===== src/rtl/vlsu_cam_alloc_ctrl_pkg.sv =====
// Shared types and sizing for the VLSU CAM and its allocation controller.
// Optional feature macro (used by the top): VLSU_CAM_ALLOC_PERF_EN.
package vlsu_cam_pkg;

    localparam int WIDTH   = 50;
    localparam int DEPTH   = 32;
    localparam int READ    = 3;
    localparam int ADDRESS = $clog2(DEPTH);

    typedef logic [WIDTH-1:0]   width_t;
    typedef logic [ADDRESS-1:0] addr_t;
    typedef logic [ADDRESS:0]   depth_t;

    typedef enum logic {
        S_INIT = 1'b0,
        S_RUN  = 1'b1
    } state_e;

endpackage


===== src/rtl/vlsu_cam_alloc_ctrl_if.sv =====
// Producer-side allocation handshake into the CAM allocation controller.
interface vlsu_cam_alloc_if;
    import vlsu_cam_pkg::*;

    logic   alloc_valid_i;
    width_t alloc_data_i;
    logic   alloc_ready_o;
    addr_t  alloc_addr_o;

    modport master (
        output alloc_valid_i,
        output alloc_data_i,
        input  alloc_ready_o,
        input  alloc_addr_o
    );

    modport slave (
        input  alloc_valid_i,
        input  alloc_data_i,
        output alloc_ready_o,
        output alloc_addr_o
    );

endinterface


===== src/rtl/vlsu_cam_alloc_ctrl_valid_mask.sv =====
// Per-entry live bits for the CAM, replicated onto every lookup lane.
module vlsu_cam_valid_mask
    import vlsu_cam_pkg::*;
(
    input  logic                  clk,
    input  logic                  rst,
    input  logic                  set_en,
    input  addr_t                 set_idx,
    input  logic                  clr_en,
    input  addr_t                 clr_idx,
    input  logic                  clr_all,
    output logic [READ*DEPTH-1:0] enable_o
);

    logic [DEPTH-1:0] mask_d, mask_q;

    always_comb begin
        // NOTE: default assignment first so every path drives mask_d and no latch is inferred.
        mask_d = mask_q;
        if (clr_en)  mask_d[clr_idx] = 1'b0;
        if (set_en)  mask_d[set_idx] = 1'b1;
        if (clr_all) mask_d = '0;
    end

    // NOTE: unlike CAM payload storage, live bits are control state and must come out of reset cleared.
    always_ff @(posedge clk) begin
        if (rst) mask_q <= '0;
        else     mask_q <= mask_d;
    end

    assign enable_o = {READ{mask_q}};

endmodule


===== src/rtl/vlsu_cam_alloc_ctrl.sv =====
// CAM allocation controller: zero-init sweep, circular-buffer alloc/retire, lane enables.
// Optional macro VLSU_CAM_ALLOC_PERF_EN adds saturating stall/alloc counters.
module vlsu_cam_alloc_ctrl
    import vlsu_cam_pkg::*;
(
    input  logic                  clk,
    input  logic                  rst,
    vlsu_cam_alloc_if.slave       alloc,
    input  logic                  retire_i,
    input  logic                  flush_i,
    output logic                  cam_write_o,
    output addr_t                 cam_write_addr_o,
    output width_t                cam_write_data_o,
    output addr_t                 cam_head_o,
    output logic [READ*DEPTH-1:0] cam_enable_o,
    output depth_t                count_o,
    output logic                  full_o,
    output logic                  empty_o,
    output logic                  init_done_o
`ifdef VLSU_CAM_ALLOC_PERF_EN
    ,
    output logic [31:0]           stall_cnt_o,
    output logic [31:0]           alloc_cnt_o
`endif
);

    state_e state_d, state_q;
    addr_t  sweep_d, sweep_q;
    addr_t  head_d, head_q;
    addr_t  tail_d, tail_q;
    depth_t count_d, count_q;
    logic   wr_d, wr_q;
    addr_t  wr_addr_d, wr_addr_q;
    width_t wr_data_d, wr_data_q;
    logic   run, fire, retire_ok;

    assign run       = (state_q == S_RUN);
    assign full_o    = (count_q == depth_t'(DEPTH));
    assign empty_o   = (count_q == '0);
    assign alloc.alloc_ready_o = run && !full_o && !flush_i;
    assign alloc.alloc_addr_o  = head_q;
    assign fire      = alloc.alloc_valid_i && alloc.alloc_ready_o;
    assign retire_ok = run && retire_i && !empty_o && !flush_i;

    always_comb begin
        state_d   = state_q;
        sweep_d   = sweep_q;
        head_d    = head_q;
        tail_d    = tail_q;
        count_d   = count_q;
        wr_d      = 1'b0;
        wr_addr_d = wr_addr_q;
        wr_data_d = wr_data_q;
        if (flush_i) begin
            state_d = S_INIT;
            sweep_d = '0;
            head_d  = '0;
            tail_d  = '0;
            count_d = '0;
        end else begin
            case (state_q)
                S_INIT: begin
                    wr_d      = 1'b1;
                    wr_addr_d = sweep_q;
                    wr_data_d = '0;
                    sweep_d   = sweep_q + 1'b1;
                    if (sweep_q == addr_t'(DEPTH - 1)) state_d = S_RUN;
                end
                S_RUN: begin
                    if (fire) begin
                        wr_d      = 1'b1;
                        wr_addr_d = head_q;
                        wr_data_d = alloc.alloc_data_i;
                        head_d    = head_q + 1'b1;
                    end
                    if (retire_ok) tail_d = tail_q + 1'b1;
                    // Simultaneous fire and retire leaves the occupancy unchanged.
                    case ({fire, retire_ok})
                        2'b10:   count_d = count_q + 1'b1;
                        2'b01:   count_d = count_q - 1'b1;
                        default: count_d = count_q;
                    endcase
                end
                default: state_d = S_INIT;
            endcase
        end
    end

    // NOTE: sequential state uses non-blocking assignments so every flop samples pre-edge values.
    always_ff @(posedge clk) begin
        if (rst) begin
            state_q   <= S_INIT;
            sweep_q   <= '0;
            head_q    <= '0;
            tail_q    <= '0;
            count_q   <= '0;
            wr_q      <= 1'b0;
            wr_addr_q <= '0;
            wr_data_q <= '0;
        end else begin
            state_q   <= state_d;
            sweep_q   <= sweep_d;
            head_q    <= head_d;
            tail_q    <= tail_d;
            count_q   <= count_d;
            wr_q      <= wr_d;
            wr_addr_q <= wr_addr_d;
            wr_data_q <= wr_data_d;
        end
    end

    vlsu_cam_valid_mask u_valid_mask (
        .clk      (clk),
        .rst      (rst),
        .set_en   (fire),
        .set_idx  (head_q),
        .clr_en   (retire_ok),
        .clr_idx  (tail_q),
        .clr_all  (flush_i),
        .enable_o (cam_enable_o)
    );

    assign cam_write_o      = wr_q;
    assign cam_write_addr_o = wr_addr_q;
    assign cam_write_data_o = wr_data_q;
    assign cam_head_o       = tail_q;
    assign count_o          = count_q;
    assign init_done_o      = run;

`ifdef VLSU_CAM_ALLOC_PERF_EN
    logic [31:0] stall_cnt_d, stall_cnt_q;
    logic [31:0] alloc_cnt_d, alloc_cnt_q;

    // Counters survive flush on purpose; only rst clears them.
    always_comb begin
        stall_cnt_d = stall_cnt_q;
        alloc_cnt_d = alloc_cnt_q;
        if (run && alloc.alloc_valid_i && !alloc.alloc_ready_o && (stall_cnt_q != '1))
            stall_cnt_d = stall_cnt_q + 32'd1;
        if (fire && (alloc_cnt_q != '1))
            alloc_cnt_d = alloc_cnt_q + 32'd1;
    end

    always_ff @(posedge clk) begin
        if (rst) begin
            stall_cnt_q <= '0;
            alloc_cnt_q <= '0;
        end else begin
            stall_cnt_q <= stall_cnt_d;
            alloc_cnt_q <= alloc_cnt_d;
        end
    end

    assign stall_cnt_o = stall_cnt_q;
    assign alloc_cnt_o = alloc_cnt_q;
`endif

endmodule

===== src/flat_wrapper.sv =====
// flat-port wrapper written by rule: the top's interface ports become plain ports
module vlsu_cam_alloc_ctrl_flat import vlsu_cam_pkg::*;
  (clk, rst, retire_i, flush_i, cam_write_o, cam_write_addr_o, cam_write_data_o, cam_head_o, cam_enable_o, count_o, full_o, empty_o, init_done_o, alloc_alloc_valid_i, alloc_alloc_data_i, alloc_alloc_ready_o, alloc_alloc_addr_o);
  vlsu_cam_alloc_if alloc_i ();
  input  logic clk;
  input  logic rst;
  input  logic retire_i;
  input  logic flush_i;
  output logic cam_write_o;
  output addr_t cam_write_addr_o;
  output width_t cam_write_data_o;
  output addr_t cam_head_o;
  output logic [READ*DEPTH-1:0] cam_enable_o;
  output depth_t count_o;
  output logic full_o;
  output logic empty_o;
  output logic init_done_o;
  input wire logic [$bits(alloc_i.alloc_valid_i)-1:0] alloc_alloc_valid_i;
  input wire logic [$bits(alloc_i.alloc_data_i)-1:0] alloc_alloc_data_i;
  output wire logic [$bits(alloc_i.alloc_ready_o)-1:0] alloc_alloc_ready_o;
  output wire logic [$bits(alloc_i.alloc_addr_o)-1:0] alloc_alloc_addr_o;
  assign alloc_i.alloc_valid_i = alloc_alloc_valid_i;
  assign alloc_i.alloc_data_i = alloc_alloc_data_i;
  assign alloc_alloc_ready_o = alloc_i.alloc_ready_o;
  assign alloc_alloc_addr_o = alloc_i.alloc_addr_o;
  vlsu_cam_alloc_ctrl u_core (.clk(clk), .rst(rst), .alloc(alloc_i), .retire_i(retire_i), .flush_i(flush_i), .cam_write_o(cam_write_o), .cam_write_addr_o(cam_write_addr_o), .cam_write_data_o(cam_write_data_o), .cam_head_o(cam_head_o), .cam_enable_o(cam_enable_o), .count_o(count_o), .full_o(full_o), .empty_o(empty_o), .init_done_o(init_done_o));
endmodule

===== config.mk =====
export PLATFORM = ihp-sg13g2
export DESIGN_NAME = vlsu_cam_alloc_ctrl_flat
export DESIGN_NICKNAME = d
export VERILOG_FILES = /design/src/rtl/vlsu_cam_alloc_ctrl_pkg.sv /design/src/rtl/vlsu_cam_alloc_ctrl_if.sv /design/src/rtl/vlsu_cam_alloc_ctrl_valid_mask.sv /design/src/rtl/vlsu_cam_alloc_ctrl.sv /design/src/flat_wrapper.sv
export SDC_FILE = /design/constraint.sdc
export NUM_CORES = 1
export LEC_CHECK = 0
export ABC_CLOCK_PERIOD_IN_PS = 1300
export BUFFER_PORTS_ARGS = -buffer_cell sg13g2_buf_2
export CAP_MARGIN = 20
export CORE_UTILIZATION = 46
export DETAILED_ROUTE_END_ITERATION = 10
export GPL_TIMING_DRIVEN = 1
export HOLD_SLACK_MARGIN = 0.02
export PLACE_DENSITY = 0.89
export SLEW_MARGIN = 10
export SYNTH_ARGS = -nofsm -noshare
export SYNTH_HDL_FRONTEND = slang
export SYNTH_SLANG_ARGS = --single-unit

===== constraint.sdc =====
create_clock -name clk -period 1.3 [get_ports clk]
set_clock_uncertainty 0.2 [all_clocks]
set_input_delay 0.325 -clock clk [delete_from_list [all_inputs] [get_ports clk]]
set_output_delay 0.325 -clock clk [all_outputs]
set_load 0.02 [all_outputs]

After elaboration in Yosys (flattened, before gate mapping)

Cells that the tools add are included.
W data, S select, Z words.

$add $sub $neg: 5
Reductions and logical operators: 18
$lt $le $gt $ge: 4
Eq/ne operators: 5
Multiplexer cells: 15
Bitwise gates (word level): 5

Operators with widths:

| operator              | count |
|---|---|
| $pmux W50 S2          | 1 |
| $mux W32              | 2 |
| $mux W50              | 1 |
| $and A32 B32 Y32      | 1 |
| $not A32 Y32          | 1 |
| $or A32 B32 Y32       | 1 |
| $add A5 B1 Y5 const B | 3 |
| $lt A5 B6 Y1 const B  | 2 |
| $pmux W6 S2           | 1 |
| $demux W1 S5          | 2 |
| $ge A5 B1 Y1 const B  | 2 |
| $pmux W5 S2           | 1 |
| $logic_and A1 B1 Y1   | 8 |
| $reduce_and A2 Y1     | 4 |
| $add A6 B1 Y6 const B | 1 |
| $eq A6 B6 Y1 const B  | 1 |
| $logic_not A6 Y1      | 1 |
| $sub A6 B1 Y6 const B | 1 |
| $eq A5 B5 Y1 const B  | 1 |
| $mux W1               | 5 |
| $mux W5               | 1 |
| $logic_not A1 Y1      | 3 |
| $eq A2 B1 Y1 const B  | 1 |
| $eq A2 B2 Y1 const B  | 1 |
| 5 further kinds       | 6 |

Input port bits: 55
Output and inout bits: 172
Register bits after elaboration: 110

Depth between registers and ports, before layout

Gate-level depths: netlist (run 1).

Depth after elaboration: 9
Gate-level depth with buffers: 9
Mapped depth without buffers: 6

Hierarchy

From an unflattened synthesis (run 1), not the netlist that was laid out.

Cells, all modules: 582
Area, all modules: 9939.2 um^2

By module, submodules not included:

| module              | seq. area each (um^2) | area each (um^2) | instances | cells each |
|---|---|---|---|---|
| vlsu_cam_alloc_ctrl | 3821.1                | 6510.0           | 1         | 337 |
| vlsu_cam_valid_mask | 1567.6                | 3429.2           | 1         | 245 |

Worst setup path before layout (run 1)

Ideal clock, no wire load.

Path type: register -> register
Start: reg u_core.count_q[1], in the netlist u_core.count_o[1]
End: reg u_core.wr_data_q[0], in the netlist u_core.cam_write_data_o[0]
Library setup time: 0.116 ns
Arrival time: 1.311 ns
Cell stages (with the launch flop): 10
Path slack: -0.327 ns
Cells stage by stage: dfrbpq_1 -> buf_4 -> or4_1 -> nor3_2 -> o21ai_1 -> a21oi_2 -> buf_8 -> buf_8 -> a22oi_1 -> inv_1

Word-level cells in the longest chain between the ends: 7

Ends and longest elaborated chain:

| item                              | RTL line                   | source |
|---|---|---|
| from (decl)                       | vlsu_cam_alloc_ctrl.sv:31  | `depth_t count_d, count_q;` |
| from (signal assigned)            | vlsu_cam_alloc_ctrl.sv:105 | `count_q <= count_d;` |
| $eq A6 B6 Y1                      | vlsu_cam_alloc_ctrl.sv:38  | `assign full_o = (count_q == depth_t'(DEPTH));` |
| via full_o                        | flat_wrapper.sv:15         | `output logic full_o;` |
| $logic_not A1 Y1                  | vlsu_cam_alloc_ctrl.sv:40  | `assign alloc.alloc_ready_o = run && !full_o && !flush_i;` |
| $logic_and A1 B1 Y1 (2 in series) | vlsu_cam_alloc_ctrl.sv:40  |  |
| $logic_and A1 B1 Y1               | vlsu_cam_alloc_ctrl.sv:42  | `assign fire = alloc.alloc_valid_i && alloc.alloc_ready_o;` |
| $ne A2 B2 Y1 (no line)            | n/a                        |  |
| $reduce_and A2 Y1 (no line)       | n/a                        |  |
| to (signal assigned)              | vlsu_cam_alloc_ctrl.sv:108 | `wr_data_q <= wr_data_d;` |
| to (decl)                         | vlsu_cam_alloc_ctrl.sv:34  | `width_t wr_data_d, wr_data_q;` |

The timed path passes the listed nets, and every way through them passes these cells.
A chain may end at the register's enable or synchronous reset.

Final worst setup path (run 1)

Start: reg u_core.count_q[2], in the netlist u_core.count_o[2]
End: out alloc_alloc_ready_o

Word-level cells in the longest chain between the ends: 4

Ends and longest elaborated chain:

| item                              | RTL line                  | source |
|---|---|---|
| $eq A6 B6 Y1                      | vlsu_cam_alloc_ctrl.sv:38 |  |
| $logic_not A1 Y1                  | vlsu_cam_alloc_ctrl.sv:40 |  |
| $logic_and A1 B1 Y1 (2 in series) | vlsu_cam_alloc_ctrl.sv:40 |  |
| to (decl)                         | flat_wrapper.sv:20        | `output wire logic [$bits(alloc_i.alloc_ready_o)-1:0] alloc_alloc_ready_o;` |

Every way passes these cells.

==> flow_summary_export.csv, run 1 <==
group,metric,value,unit
global_route,grt_start_max_net_pins,17,
floorplan,initial_core_util,0.4694,
timing,grt_setup_unrepaired,"true",
yosys,yosysSeqAreaShare,0.5478,
power_and_ir_drop,p_leak,523.1,nW
place,dp_cells,921,
yosys,ys_warn_count,1,
power_and_ir_drop,power.density,527.5,nW/um^2
worst_setup_path,ff2ff_path_depth,9,
global_route,antenna_found_initial,0,
clock_tree,cts_tree,"built",
floorplan,die_area,32850,sq um
final_layout,syn_to_final_growth,52.68,%
yosys,yosys.area.top_type,"dfrbpq_1",
clock_tree,cts_root_buf,"buf_8",
global_route,grt_usage,0.1072,
clock_tree,htree_levels,4,
timing,tightest_slew,0.3281,ns
floorplan,core-area,20960,sq um
outcome,violations,"fanout limit, setup timing",
route,drc,0,
yosys,ys_ff_latch,110,
final_layout,utilization,0.7168,
hold_path,min_path_type,"in -> reg",
yosys,synth_area_leaders,"dfrbpq_1 55%, a22oi_1 6.2%, buf_1 6.1%, o21ai_1 4.0%, inv_1 3.4%",
place,dp_hpwl,18570,um
clock_tree,clkTransAtPathRegs,0.03,ns
worst_setup_path,cp_data_required_time,0.77,ns
timing,maxSlewHeadroom,0.8692,
final_layout,stdcell_count,1021,
yosys,avgSynthCellArea,16.32,sq um
timing,min_period,1.595,ns
route,ant_nets,0,
timing,finalCritPeriodShare,1.227,
clock_tree,clk_latency,0.29,ns
worst_setup_path,crit_fanout,4,
global_route,grt_overflow_total,0,
yosys,synth_flop_cell,"dfrbpq_1",
floorplan,die_x,181.3,um
yosys,yosysUniqueCellTypes,33,
final_layout,register_area,5409,sq um
timing,final-hold-violation-count,0,
final_layout,layout.nets,1063,
final_layout,antenna_cells,0,
yosys,syn_area,9839,sq um
worst_setup_path,start_kind,"flop",
clock_tree,cts_sinks,110,
final_layout,multi_input_area,3199,sq um
final_layout,n_fill_cell,861,
route,drt_iter0_drc,359,
timing,final.setup.worst_slack,-0.2953,ns
timing,drv_fanout,1,
place,portBuffers,226,
timing,max_freq,626.8,MHz
clock_tree,cts_buffers,17,
worst_setup_path,cp-end-kind,"output port",
timing,drv_slew,0,
hold_path,hold_depth,3,
timing,setup_viol,104,
floorplan,fp-row-count,38,
yosys,synth_cells,603,
final_layout,post_route_cells_drive_above_1_share,0.3408,
power_and_ir_drop,max-vdd-ir-drop,6.144,mV
floorplan,tap_cells,0,
route,vias,5441,
place,place.gp.congestion,0.5934,
worst_setup_path,critPathArrivalTime,1.07,ns
worst_setup_path,crit_type,"reg -> out",
run,max-cap-violations,0,
route,wl_per_cell,26.22,um
route,firstDrtPassIters,5,
route,wirelength,26780,um
route,viasPerCell,5.329,
global_route,grt_pass1_wl,40330,um
floorplan,die_h,181.3,um
floorplan,ioPinCount,227,
clock_tree,cts_buffer_depth,2,
yosys,yosysTopAreaCellShare,0.5478,
outcome,status,"finished with violations",
global_route,grt_pass1_vias,5430,
==> sequential cells by signal, indices dropped and copies added (netlist names) <==
name / count
u_core.cam_write_data_o: 50
u_core.alloc.alloc_addr_o: 5
u_core.cam_write_addr_o: 5
u_core.init_done_o: 1
u_core.cam_write_o: 1
u_core.u_valid_mask.mask_q: 32
u_core.cam_head_o: 5
u_core.count_o: 6
u_core.sweep_q: 5
==> final timing paths <==
check / to / startpoint / slack (ns)
worst max register to register: u_core.cam_write_data_o[6]$_SDFFE_PP0P_ / u_core.count_o[2]$_SDFFE_PP0P_ / -0.28
worst min-delay path: u_core.cam_write_data_o[34]$_SDFFE_PP0P_ / alloc_alloc_data_i[34] / 0.06
worst max-delay path: alloc_alloc_ready_o / u_core.count_o[2]$_SDFFE_PP0P_ / -0.30
worst min register to register: u_core.cam_write_addr_o[3]$_SDFFE_PP0P_ / u_core.cam_write_addr_o[3]$_SDFFE_PP0P_ / 0.10
==> timing repair <==
| item | in CTS | in global routing |
|---|---|---|
| setup buffers | 12 | 12 |
| pin swaps | 63 | 27 |
| endpoints found under the hold margin | 48 | 0 |
| hold buffers | 48 | 0 |
| endpoints found under the setup margin | 108 | 116 |
| resized for setup | 47 | 32 |
==> metal layers <==
layer | track usage | wire length [um] | up-vias
Metal4 | 0.008473 | 1336 | 6
Metal5 | 0 | 67 | -
Metal1 | - | - | 2723
Metal2 | 0.2839 | 14360 | 2518
Metal3 | 0.1531 | 11010 | 194
==> report_power, final <==
part | switching [mW] | internal (mW)
Sequential | 0.00489 | 4.59
Combinational | 0.150 | 0.197
Clock | 1.02 | 1.96
==> synth_stat cells, types with 5 or more instances <==
cell type  instances
dfrbpq_1         110
buf_1             83
inv_1             62
a22oi_1           56
nor2_1            46
o21ai_1           43
nand2_1           36
a21oi_1           22
and2_1            22
buf_2             18
nor3_1            16
nand2b_1          12
nand3_1           12
nor2b_1           10
xnor2_1            8
a21o_1             6
mux2_1             5
xor2_1             5
==> cell families (layout without fill, tap and decap cells) <==
kind of cell / Yosys count / after routing / share of synthesized area
AOI/OAI and AO/OA: 130 / 130 / 0.1339
and+or+nand+nor: 172 / 172 / 0.1494
buffers and inverters: 172 / 481 / 0.1398
other: 1 / 110 / 0.0007378
xor gates and xnor gates: 13 / 13 / 0.01918
muxes: 5 / 5 / 0.009222
DFF: 110 / 110 / 0.5478
==> final cells by class <==
type,count,share of cell area
multi-input combinational,320,0.2129
tie,110,0.05314
timing repair buffer,387,0.2941
inverter,62,0.02295
clock buffer,30,0.05616
clock inverter,2,0.0007246
sequential,110,0.3600
==> through the flow <==
stage | worst slack (ns) | cell area, sq um | power [mW] | setup TNS, ns | hold slack [ns]
2_1_floorplan | -0.3220 | 10800 | 4.765 | -24.77 | 0.08403
3_3_place_gp | -0.2301 | 12720 | 4.852 | -18.02 | 0.09093
3_5_place_dp | -0.2880 | 12720 | 4.853 | -20.79 | 0.09794
4_1_cts | -0.2733 | 14800 | 7.940 | -17.24 | 0.03200
5_1_grt | -0.3729 | 15020 | 8.113 | -28.77 | 0.04185
6_report | -0.2953 | 15020 | 7.925 | -20.56 | 0.05647
==> cell usage in the layout (no fill, tap or decap), types with 11 or more instances in the layout <==
cell,synthesis,routed
nand3_1,12,12
dlygate4sd3_1,0,48
a21oi_1,22,19
buf_16,4,21
inv_1,62,62
nand2b_1,12,12
buf_1,83,67
buf_2,18,241
a22oi_1,56,56
tiehi,1,110
nor2_1,46,41
nand2_1,36,26
and2_1,22,19
o21ai_1,43,43
nor3_1,16,11
dfrbpq_1,110,99
dfrbpq_2,0,11
buf_8,2,30
==> worst max-delay path, stage by stage (launching register included) <==
cell	delay, ns
dfrbpq_2	0.19
or4_1	0.24
nor3_2	0.10
buf_2	0.12
nor2_2	0.05
buf_8	0.08
No activity file was read; power rests on OpenSTA's default activity.
==> run 2: changes to the inputs <==
- CORE_ASPECT_RATIO: not set -> 1.25
==> flow_summary_export.csv, run 2 (same netlist as run 1, synthesis figures left out) <==
group,metric,value,unit
route,drt_iter0_drc,458,
final_layout,final_cell_mix,"237 x buf_2, 110 x tiehi, 95 x dfrbpq_1, 76 x buf_1, 63 x inv_1",
floorplan,ioPinCount,227,
timing,min_period,1.654,ns
clock_tree,cts_root_buf,"buf_8",
power_and_ir_drop,max-vdd-ir-drop,18.32,mV
global_route,grt_pass1_vias,5558,
final_layout,utilization,0.7468,
timing,max_freq,604.8,MHz
timing,drv_slew,0,
floorplan,die_h,198.5,um
timing,tns,-24.59,ns
power_and_ir_drop,intPower,6.760,mW
final_layout,antenna_cells,0,
outcome,status,"finished with violations",
final_layout,layout.nets,1079,
final_layout,syn_to_final_growth,56.74,%
power_and_ir_drop,p_clk_frac,0.375,
route,wl_metal2,14860,um
floorplan,die_area,32920,sq um
worst_setup_path,crit_fanout,3,
timing,final.setup.worst_slack,-0.3536,ns
worst_setup_path,cpMaxStageDelayCell,"dfrbpq_2",
worst_setup_path,critPathArrivalTime,1.13,ns
global_route,grt_start_max_net_pins,17,
route,drc,0,
clock_tree,clkTransAtPathRegs,0.03,ns
floorplan,core-area,20650,sq um
power_and_ir_drop,p_leak,492.4,nW
route,wirelength,29490,um
worst_setup_path,cp-end-kind,"output port",
run,max-cap-violations,0,
route,vias,5686,
route,firstDrtPassIters,5,
floorplan,initial_core_util,0.4765,
place,dp_hpwl,19370,um
timing,final-hold-violation-count,0,
timing,finalCritPeriodShare,1.272,
power_and_ir_drop,power.density,514.9,nW/um^2
clock_tree,clk_latency,0.31,ns
clock_tree,cts_buffers,17,
place,place.gp.congestion,0.6048,
timing,holdWs,0.03537,ns
worst_setup_path,path_cells,"buf_1 > buf_8 > nor4_2 > buf_2 > nand2_2 > buf_1 > inv_1 > buf_8",
timing,tightest_slew,0.3212,ns
final_layout,largest_reg_flops,50,
global_route,antenna_found_initial,0,
outcome,violations,"fanout limit, setup timing",
global_route,grt_pass1_wl,42210,um
floorplan,fp-row-count,42,
timing,maxSlewHeadroom,0.8719,
route,viasPerCell,5.483,
route,ant_nets,0,
power_and_ir_drop,power,7.941,mW
route,routed-wl-metal4,2520,um
clock_tree,cts_tree,"built",
worst_setup_path,crit_type,"reg -> out",
power_and_ir_drop,pwr-share-comb,0.046,
power_and_ir_drop,pwr-share-seq,0.579,
clock_tree,cts_buffer_depth,2,
global_route,grt_overflow_total,0,
hold_path,min_path_type,"in -> reg",
timing,drv_fanout,1,
final_layout,post_route_cells_drive_above_1_share,0.3587,
final_layout,final_common_cell,"buf_2",
power_and_ir_drop,swShare,0.1487,
worst_setup_path,critPathMaxStageDelay,0.19,ns
global_route,grt_usage,0.1153,
clock_tree,htree_levels,4,
timing,grt_setup_unrepaired,"true",
power_and_ir_drop,switching_power,1.181,mW
route,wl_metal3,12100,um
route,wl_per_cell,28.44,um
floorplan,tap_cells,0,
floorplan,die_x,165.8,um
clock_tree,cts_sinks,110,
worst_setup_path,cp_data_required_time,0.77,ns
worst_setup_path,start_kind,"flop",
timing,setup_viol,107,
final_layout,stdcell_count,1037,
place,dp_cells,935,
place,portBuffers,226,
[run 2: what timing repair did]
action | CTS | global route
setup endpoints to repair | 106 | 125
hold buffers | 46 | 0
resized for setup | 50 | 64
pin swaps | 70 | 35
setup buffers | 18 | 16
hold endpoints to repair | 46 | 0
[run 2: power groups by stage]
stage / registers [mW] / logic, mW / clock network, mW
6_report: 4.60 / 0.365 / 2.98
5_1_grt: 4.60 / 0.390 / 3.15
4_1_cts: 4.60 / 0.324 / 2.98
3_5_place_dp: 4.64 / 0.212 / 0
3_3_place_gp: 4.64 / 0.207 / 0
2_1_floorplan: 4.65 / 0.119 / 0
[run 2: worst paths after layout]
check,from,slack (ns),depth (start not counted),endpoint
setup reg to reg,u_core.count_o[4]$_SDFFE_PP0P_,-0.34,10,u_core.cam_write_data_o[7]$_SDFFE_PP0P_
hold / removal,alloc_alloc_data_i[39],0.04,3,u_core.cam_write_data_o[39]$_SDFFE_PP0P_
hold reg to reg,u_core.cam_write_addr_o[2]$_SDFFE_PP0P_,0.10,2,u_core.cam_write_addr_o[2]$_SDFFE_PP0P_
setup / recovery,u_core.count_o[4]$_SDFFE_PP0P_,-0.35,8,empty_o
[run 2: critical path: cells and delay by family, from the launching register on]
kind / cells / cell delay (ns)
and+or+nand+nor: 2 / 0.15
buffers and inverters: 6 / 0.50
DFF: 1 / 0.19
[run 2: layer usage]
| metal | track usage | part of all wire | up-vias |
|---|---|---|---|
| Metal1 | - | - | 2769 |
| Metal2 | 0.3050 | 0.50 | 2588 |
| Metal3 | 0.1653 | 0.41 | 326 |
| Metal4 | 0.01035 | 0.085 | 3 |
| Metal5 | 0 | 0.00041 | - |
[run 2: final cells by class]
type                       count  area, sq um
sequential                   110         5416
clock buffer                  30        843.7
multi-input combinational    320         3255
fill                         784         5229
clock inverter                 2        10.89
inverter                      62        342.9
tie                          110        798.3
timing repair buffer         403         4756
[run 2: stage by stage]
stage	area, sq um	worst slack (ns)
after floorplan	10800	-0.3220
after global placement	12840	-0.1787
after detailed placement	12840	-0.2244
after CTS	14940	-0.3051
after global routing	15420	-0.4490
final	15420	-0.3536
==> run 3: changes to the inputs <==
- ABC_CLOCK_PERIOD_IN_PS: 1300 -> 1900
- CORE_UTILIZATION: 46 -> 51
- PLACE_DENSITY: 0.89 -> 0.93
- clock period: 1.3 -> 1.9 ns (I/O delays scaled with it)
==> flow_summary_export.csv, run 3 (same netlist as run 1, synthesis figures left out) <==
group,metric,value,unit
place,dp_hpwl,18570,um
floorplan,tap_cells,0,
final_layout,stdcell_area,12840,sq um
hold_path,min_path_type,"reg -> reg",
place,dp_slack,0.04258,ns
clock_tree,htree_levels,4,
clock_tree,cts_buffer_depth,2,
global_route,grt_usage,0.1004,
place,portBuffers,226,
route,viasPerCell,5.275,
outcome,violations,"fanout limit",
timing,tightest_slew,0.3314,ns
final_layout,register_area,5392,sq um
timing,final-hold-violation-count,0,
worst_setup_path,crit_type,"reg -> out",
power_and_ir_drop,power.density,402.4,nW/um^2
clock_tree,cts_root_buf,"buf_8",
worst_setup_path,cpMaxStageDelayCell,"or4_1",
timing,final.setup.worst_slack,0.06719,ns
route,ant_nets,0,
global_route,grt_use_metal3,0.1418,
route,wirelength,22690,um
global_route,antenna_found_initial,0,
worst_setup_path,critPathArrivalTime,1.16,ns
worst_setup_path,cp-end-kind,"output port",
global_route,grt_pass1_vias,4716,
timing,setup_viol,0,
final_layout,multi_input_area,3083,sq um
route,vias,4758,
outcome,status,"finished with violations",
floorplan,initial_core_util,0.5255,
place,dpl_cell_area,12020,sq um
run,max-cap-violations,0,
route,wl_per_cell,25.16,um
global_route,grt_pass1_wl,34030,um
final_layout,n_fill_cell,934,
floorplan,core-area,18720,sq um
power_and_ir_drop,p_leak,446.0,nW
clock_tree,hold_buffers,0,
final_layout,post_route_cells_drive_above_1_share,0.2838,
worst_setup_path,start_kind,"flop",
worst_setup_path,crit_fanout,8,
worst_setup_path,path_cells,"or4_1 > nor3_2 > nor2_1 > buf_2",
route,firstDrtPassIters,5,
global_route,global_route.peak_usage_layer,"Metal2",
global_route,grt_overflow_total,0,
timing,min_period,1.833,ns
global_route,metal2_usage,0.2770,
floorplan,fp-row-count,40,
clock_tree,clk_latency,0.30,ns
clock_tree,clkTransAtPathRegs,0.03,ns
worst_setup_path,cp_data_required_time,1.22,ns
timing,drv_slew,0,
timing,finalCritPeriodShare,0.9646,
final_layout,antenna_cells,0,
clock_tree,cts_tree,"built",
final_layout,syn_to_final_growth,30.46,%
floorplan,die_x,159.2,um
place,place.gp.congestion,0.6177,
final_layout,layout.nets,957,
clock_tree,cts_buffers,17,
floorplan,die_area,30300,sq um
timing,drv_fanout,1,
floorplan,ioPinCount,227,
clock_tree,cts_sinks,110,
worst_setup_path,critPathMaxStageDelay,0.26,ns
timing,max_freq,545.6,MHz
final_layout,largest_reg_flops,50,
final_layout,final_cell_mix,"231 x buf_2, 110 x tiehi, 108 x dfrbpq_1, 64 x inv_1, 56 x a22oi_1",
final_layout,final_common_cell,"buf_2",
route,drt_iter0_drc,235,
route,drc,0,
floorplan,die_h,190.3,um
power_and_ir_drop,max-vdd-ir-drop,8.113,mV
global_route,grt_start_max_net_pins,17,
timing,maxSlewHeadroom,0.8678,
global_route,use_metal4,0,
## run 3: changes by cell type in the layout (fill, tap and decap cells not counted), sizes merged
cell | previous run | this run
buf | 387 | 298
dlygate4sd3 | 46 | 0
## run 3: critical path, delay by kind of cell, from the launching register on
| family | cells | cell delay, ns |
|---|---|---|
| buf+inv | 1 | 0.11 |
| simple gates | 3 | 0.53 |
| flops | 1 | 0.22 |
## run 3: through the flow
stage | util | std cells | hold slack (ns) | total power [mW] | TNS [ns]
6_report | 0.6856 | 902 | 0.1129 | 5.165 | 0
3_3_place_gp | 0.6421 | 878 | 0.09769 | 3.291 | 0
4_1_cts | 0.6827 | 897 | 0.1144 | 5.185 | 0
5_1_grt | 0.6856 | 902 | 0.1197 | 5.286 | -0.0009167
2_1_floorplan | - | 712 | 0.08403 | 3.254 | 0
3_5_place_dp | 0.6421 | 878 | 0.1058 | 3.294 | 0
## run 3: worst paths after layout
kind                                           start                                       end  slack [ns]  depth (start not counted)
max                   u_core.count_o[3]$_SDFFE_PP0P_                       alloc_alloc_ready_o        0.07                          4
min          u_core.cam_write_addr_o[3]$_SDFFE_PP0P_   u_core.cam_write_addr_o[3]$_SDFFE_PP0P_        0.11                          2
max reg2reg           u_core.count_o[3]$_SDFFE_PP0P_  u_core.cam_write_data_o[11]$_SDFFE_PP0P_        0.14                          8
min reg2reg  u_core.cam_write_addr_o[3]$_SDFFE_PP0P_   u_core.cam_write_addr_o[3]$_SDFFE_PP0P_        0.11                          2
## run 3: layout make-up
class | instances | area share
Clock buffer | 17 | 0.05837
Clock inverter | 2 | 0.0008481
Inverter | 62 | 0.02629
Multi-Input combinational cell | 320 | 0.2401
Sequential cell | 110 | 0.4201
Tie cell | 110 | 0.06219
Timing Repair Buffer | 281 | 0.1921
## run 3: power by group
group          switching (mW)  internal (mW)
Clock                   0.631           1.26
Sequential            0.00286           3.14
Combinational          0.0789         0.0457
## run 3: per-layer routing
layer | vias to the layer above | part of all wire | routed length, um
Metal1 | 2500 | - | -
Metal2 | 2136 | 0.55 | 12590
Metal3 | 122 | 0.41 | 9353
Metal4 | 0 | 0.033 | 750
Metal5 | - | 0 | 0
## run 3: what timing repair did
| item | 4_1_cts | 5_1_grt |
|---|---|---|
| setup endpoints to repair | 0 | 10 |
| setup buffers | 0 | 5 |
| gates resized for setup | 0 | 4 |
